`src/rtl/regfile_pkg.sv`:
```
// Shared constants and types for the one-hot register file.
// Optional write-through forwarding in the top: REGFILE32_BYPASS_EN.
package regfile_pkg;
  localparam int NREGS    = 32;
  localparam int AW       = 5;
  localparam int DW_DEF   = 32;
  localparam int REG_ZERO = 0;
  localparam int WRCNT_W  = 16;

  typedef logic [DW_DEF-1:0] data_t;
  typedef logic [NREGS-1:0]  sel_t;
endpackage

```
`src/rtl/regfile32_onehot_onehot_chk.sv`:
```
// Select-vector checker: flags zero/one-hot vs multi-hot and encodes the index.
// Index is only meaningful when the vector is one-hot.
module onehot_chk
  import regfile_pkg::*;
(
  input  sel_t          sel,
  output logic          valid,
  output logic          multi,
  output logic [AW-1:0] idx
);

  // x & (x-1) clears the lowest set bit; anything left means 2+ bits
  always_comb begin
    multi = |(sel & (sel - sel_t'(1)));
    valid = !multi;
  end

  always_comb begin
    idx = '0;
    for (int i = 0; i < NREGS; i++) begin
      if (sel[i]) idx = idx | AW'(i);
    end
  end

endmodule

```
`src/rtl/regfile32_onehot.sv`:
```
// 32 x DW register file driven by a one-hot write select, two async reads.
// Define REGFILE32_BYPASS_EN for same-cycle write-through forwarding.
module regfile32_onehot
  import regfile_pkg::*;
#(
  parameter int DW    = DW_DEF,
  parameter int NREGS = 32
) (
  input  logic               clk,
  input  logic               rst,
  input  logic [NREGS-1:0]   we_sel,
  input  logic [DW-1:0]      wd,
  input  logic [AW-1:0]      ra1,
  input  logic [AW-1:0]      ra2,
  output logic [DW-1:0]      rd1,
  output logic [DW-1:0]      rd2,
  output logic               sel_err,
  output logic [WRCNT_W-1:0] wr_cnt
);

  logic [DW-1:0]      regs_q [NREGS];
  logic [DW-1:0]      regs_d [NREGS];
  logic               sel_err_q, sel_err_d;
  logic [WRCNT_W-1:0] wr_cnt_q, wr_cnt_d;

  logic          valid;
  logic          multi;
  logic [AW-1:0] idx;
  logic          commit;

  onehot_chk u_chk (
    .sel   (we_sel),
    .valid (valid),
    .multi (multi),
    .idx   (idx)
  );

  assign commit = valid && (idx != AW'(REG_ZERO));

  always_comb begin
    regs_d    = regs_q;
    sel_err_d = sel_err_q;
    wr_cnt_d  = wr_cnt_q;
    if (rst) begin
      for (int i = 0; i < NREGS; i++) regs_d[i] = '0;
      sel_err_d = 1'b0;
      wr_cnt_d  = '0;
    end else begin
      if (multi) sel_err_d = 1'b1;
      if (commit) begin
        regs_d[idx] = wd;
        wr_cnt_d    = wr_cnt_q + 1'b1;
      end
    end
    regs_d[REG_ZERO] = '0;
  end

  always_ff @(posedge clk) begin
    regs_q    <= regs_d;
    sel_err_q <= sel_err_d;
    wr_cnt_q  <= wr_cnt_d;
  end

  always_comb begin
    rd1 = regs_q[ra1];
    rd2 = regs_q[ra2];
`ifdef REGFILE32_BYPASS_EN
    if (!rst && commit && ra1 == idx) rd1 = wd;
    if (!rst && commit && ra2 == idx) rd2 = wd;
`endif
    if (ra1 == AW'(REG_ZERO)) rd1 = '0;
    if (ra2 == AW'(REG_ZERO)) rd2 = '0;
  end

  assign sel_err = sel_err_q;
  assign wr_cnt  = wr_cnt_q;

endmodule

```
`config.mk`:
```
export PLATFORM = ihp-sg13g2
export DESIGN_NAME = regfile32_onehot
export DESIGN_NICKNAME = d
export VERILOG_FILES = /design/src/rtl/regfile_pkg.sv /design/src/rtl/regfile32_onehot_onehot_chk.sv /design/src/rtl/regfile32_onehot.sv
export SDC_FILE = /design/constraint.sdc
export NUM_CORES = 2
export LEC_CHECK = 0
export BUFFER_PORTS_ARGS = -buffer_cell sg13g2_buf_2
export CAP_MARGIN = 30
export CORE_ASPECT_RATIO = 1.2
export CORE_MARGIN = 25
export CORE_UTILIZATION = 63
export DETAILED_ROUTE_END_ITERATION = 8
export PLACE_DENSITY = 0.83
export SLEW_MARGIN = 20
export SYNTH_ARGS = -nofsm -noshare
export SYNTH_HDL_FRONTEND = slang
export SYNTH_SLANG_ARGS = --single-unit
export TNS_END_PERCENT = 20
```
`constraint.sdc`:
```
create_clock -name clk -period 2.96 [get_ports clk]
set_clock_uncertainty 0.1 [all_clocks]
set_input_delay 0.592 -clock clk [delete_from_list [all_inputs] [get_ports clk]]
set_output_delay 0.592 -clock clk [all_outputs]
set_load 0.05 [all_outputs]
```
# After elaboration in Yosys (flattened, before gate mapping)
# Index checks and enable logic that the tools add are counted.
# totals
word_cells	92
regBits	1009
output_inout_bits	81
in_bits	76
# classes
mux	42
add_sub_neg	2
bitwise_logic	4
magnitude_cmp	4
reduce_logical	7
# op_table
op	count
$bwmux W1024	1
$bmux W32 S5	2
$mux W32	7
$demux W32 S5	1
$mux W5	16
$and A32 B32 Y32	1
$mux W4	8
$reduce_or A32 Y1	1
$sub A32 B1 Y32 const B	1
$ge A6 B6 Y1 const B	3
$not A5 Y6	3
$add A16 B1 Y16 const B	1
$mux W3	4
$logic_not A5 Y1	2
$lt A6 B1 Y1 const B	1
$reduce_bool A5 Y1	1
$mux W2	2
$logic_and A1 B1 Y1	2
$logic_not A1 Y1	1
$mux W1	1

# Depth between registers and ports, before layout
# logic_depth
word_depth	37
depth_mapped	15
ltp_nobuf	8

# Hierarchy
# Synthesis repeated with hierarchy kept, for this count alone.
# unflattened
hier_cells	6280
area_unflattened_um2	111633.1
# by_module_without_submodules
module	n_inst	cells_per_inst	area_each_um2	seq_area_each_um2
regfile32_onehot	1	6185	110678.8	49429.7
onehot_chk	1	95	954.3	0.0

# Least setup slack after synthesis
# OpenSTA, ideal clock, no wires.
# synth_timing
path_type	input port to output port
startpoint	input port ra1[0]
endpoint	output port rd1[1]
stages	7
arrival_ns	2.325
n_path_buf	4
setup_slack_ns	-0.057
t_required_ns	2.268
path_cell_list	buf_2 > buf_1 > buf_1 > buf_1 > mux4_1 > a221oi_1 > a21oi_1
# synth_via
elab_chain_len	5
elab_cells_between_ends	6
cone_classes	mux: 4; bitwise: 1; reduce/logical: 1
# synth_lines
element	line_no	source
start: declaration	regfile32_onehot.sv:13	input logic [AW-1:0] ra1,
$not A5 Y6 (implied by the code)	regfile32_onehot.sv:65	rd1 = regs_q[ra1];
$bmux W32 S5	regfile32_onehot.sv:65	
$mux W32 (implied by the code) (2 in series)	regfile32_onehot.sv:65	
$mux W32 *	regfile32_onehot.sv:71	if (ra1 == AW'(REG_ZERO)) rd1 = '0;
end: declaration	regfile32_onehot.sv:15	output logic [DW-1:0] rd1,
# Mark *: on every way between the ends. The rest lies on a longest branch, timed or not. The select of a mux whose other input is x is not followed.

# Worst setup path after layout
# layout_timing
startpoint	input port ra1[0]
endpoint	output port rd1[30]
# Same word-level chain as after synthesis.

==> flow_summary.ini <==
[clock_network]
clk_pin_slew_ps = 20
clock-root-buffer = buf_16
clk_latency_ps = 410
postCtsSetupBuffers = 0
h-tree-depth = 5
cts_buffers = 176
clock-sinks = 1009
max-clock-path-buffers = 4
cts_tree = done

[place]
dp_hpwl_mm = 236.5
placement.io_buffers = 156
gp_congestion = 0.5676
dp_cells = 8129
post-place-ws_ps = -63.34

[synthesis]
synth_cells = 6564
synth_area_per_cell_um2 = 17.04
ys.warnings.count = 1
netlist_area_um2 = 111900
ys_ff_latch = 1009
ys_seq_area_share_pct = 44.19
ys_types = 34

[final_layout]
regArea_um2 = 49430
drive_gt1_share_pct = 10.04
area_growth_pct = 17.91
fill_cells = 6948
fin_cells = 8308
n_antenna_cell = 0
multi_input_area_um2 = 53590
nets = 8383

[global_route]
grt_max_degree = 17
grt_pass1_vias = 55470
overflow = 0
grt_pass1_wl_mm = 458.2
grt_usage_pct = 17.83
antenna_found_initial = 0

[setup_path]
rrSetupSlack_ps = 1420
crit_fanout = 8
cp_num_buf_inv = 3
crit_start = ra1[0]
cp.depth = 10
path_cells = buf_2, nor2b_1, buf_1, a22oi_1, nand2_1, o21ai_1, a21oi_1, nand2_1, o21ai_1, buf_2
r2r-start = wr_cnt[2]
critical_path_class = in -> out
cp-start-kind = input pin
crit_end = rd1[30]
crit_slowest_cell = a21oi_1
cp.required_ps = 2270
endpoint_kind = output port
max_stage_delay_ps = 260
rr_endpoint = wr_cnt[8]
ff2ff_path_depth = 7
cp_top_family = compound AO/OA/AOI/OAI gates
arrival_ps = 2250

[detailed_routing]
drtAntennaViolNets = 0
totalWireLength_mm = 317.9
route.vias.total = 60040
remaining_drc_errors = 0
wl_metal2_mm = 140.6
viasPerCell = 7.227
metal4WireLength_mm = 46.76
firstDrtPassIters = 6
drt_iter0_drc = 6688
wl_per_cell_um = 38.27
dr_wl_metal3_mm = 128.8

[floorplanning]
num_rows = 121
io_pins = 157
die_y_um = 511.6
design.core.area_um2 = 175600
die-width_um = 434.6
start_util_pct = 63.68
die-area_um2 = 222400
taps = 0

[sta]
fin_crit_sh_pct = 99.39
rsz0062_at_grt = yes
worst_slack_ps = 18.06
hold_violations = 0
max-slew-margin-rel_pct = 80.87
worst_pin_slew_ps = 479.7
period_needed_ps = 2942
fmaxAchievable_mhz = 339.9
finalSetupViolCount = 0
slew_violations = 0
holdWs_ps = 201.2
drv_fanout = 1

[power_and_ir_drop]
power_leakage_nw = 3648
power_w = 0.03400
peakVddDrop_v = 0.01204
powerDensity_nw_per_um2 = 257.8

[outcome]
status = complete, but fails checks
violations = max-fanout violations

[min_path]
hold_class = reg -> reg
min_from = regs_q[570]

[flow_run]
maxCapViolCount = 0
flip-flops by register name (all words and copies together) (netlist names):
name	cells
regs_q	992
sel_err	1
wr_cnt	16
synth_stat cells:
cell      number  area, µm²
a21oi_1     1095       9934
a221oi_1     111       1611
nor2b_1       66      598.8
buf_16         8      362.9
nand3b_1       2      25.40
buf_4        127       1843
nand2_2        2      21.77
xnor2_1        4      58.06
and4_1         9      130.6
nor2_1        40      290.3
inv_1         18      97.98
nor3_1       111       1007
nand2_1     2069      15020
nand2b_1     122       1107
a22oi_1       39      423.1
buf_2        176       1597
nor4_1        17      185.1
nand3_1       79      716.7
a21o_1        44      558.8
tiehi          1      7.258
mux2_1       234       4246
o21ai_1      157       1424
and2_1        40      362.9
nor4_2        23      500.8
dfrbpq_1    1009      49430
or4_1         17      246.8
mux4_1       375      14290
nor3_2         2      32.66
nand4_1       24      261.3
and3_1        24      304.8
buf_8         81       1911
buf_1        416       3019
or3_1          9      114.3
or2_1         13      117.9
placed cells by master, fill, tap and decap left out, drive strengths merged, types with 13 or more instances in the layout:
| cell type | instances |
|---|---|
| tiehi | 1009 |
| o21ai | 157 |
| nand2 | 2071 |
| dfrbpq | 1009 |
| nor3 | 113 |
| or2 | 13 |
| mux2 | 234 |
| and2 | 40 |
| nand3 | 79 |
| a21o | 44 |
| a221oi | 111 |
| inv | 19 |
| mux4 | 375 |
| a22oi | 39 |
| or4 | 17 |
| nand4 | 24 |
| and3 | 24 |
| nor4 | 40 |
| a21oi | 1095 |
| nor2 | 40 |
| nand2b | 122 |
| nor2b | 66 |
| buf | 1543 |
worst min-delay path by stage:
stage,cells after the start,end
3_3_place_gp,2,regs_q[627]
6_report,2,regs_q[570]
5_1_grt,3,regs_q[10]
4_1_cts,3,regs_q[10]
3_5_place_dp,2,regs_q[570]
2_1_floorplan,2,regs_q[353]
cells by family after synthesis:
logic type,Yosys count,share of synthesized area (%)
flops,1009,44.19
other cells,1,0.006489
xor+xnor,4,0.05191
buf+inv,826,7.895
simple gates,2669,18.81
compound gates,1446,12.47
mux,609,16.57
where the power goes:
group          switching (W)  internal [W]
Sequential       0.000000269        0.0185
Combinational        0.00134      0.000984
Clock                0.00444       0.00875
Total                0.00578        0.0282
timing repair:
item,4_1_cts,5_1_grt
gates resized for setup,1,8
hold endpoints to repair,0,0
pin swaps,1,1
endpoints found under the setup margin,1,12
hold buffers,0,0
per-layer routing:
| layer | track usage (%) | up-vias | share of wire, % |
|---|---|---|---|
| Metal5 | 0.1457 | - | 0.56 |
| Metal4 | 4.014 | 172 | 15 |
| Metal3 | 25.92 | 5360 | 41 |
| Metal2 | 43.21 | 28020 | 44 |
| Metal1 | - | 26490 | - |
worst min-delay path: cells and delay by family, from the launching register on:
family | cells | cell delay, ps
AOI/OAI and AO/OA | 1 | 50
and+or+nand+nor | 1 | 40
DFF | 1 | 180
final cells by class:
| cell class | instances | area share [%] |
|---|---|---|
| Clock buffer | 178 | 6.122 |
| Timing Repair Buffer | 1365 | 10.13 |
| Inverter | 18 | 0.07429 |
| Sequential cell | 1009 | 37.48 |
| Clock inverter | 1 | 0.004127 |
| Tie cell | 1009 | 5.553 |
| Multi-Input combinational cell | 4728 | 40.64 |
per-stage QoR:
| stage | area, µm² | utilization (%) | setup TNS [ps] |
|---|---|---|---|
| 2_1_floorplan | 119200 | - | -165.8 |
| 3_3_place_gp | 123800 | 70.47 | -44.97 |
| 3_5_place_dp | 123800 | 70.47 | -334.8 |
| 4_1_cts | 131900 | 75.07 | 0 |
| 5_1_grt | 131900 | 75.09 | -48.69 |
| 6_report | 131900 | 75.09 | 0 |
(Power assumes the default switching activity.)
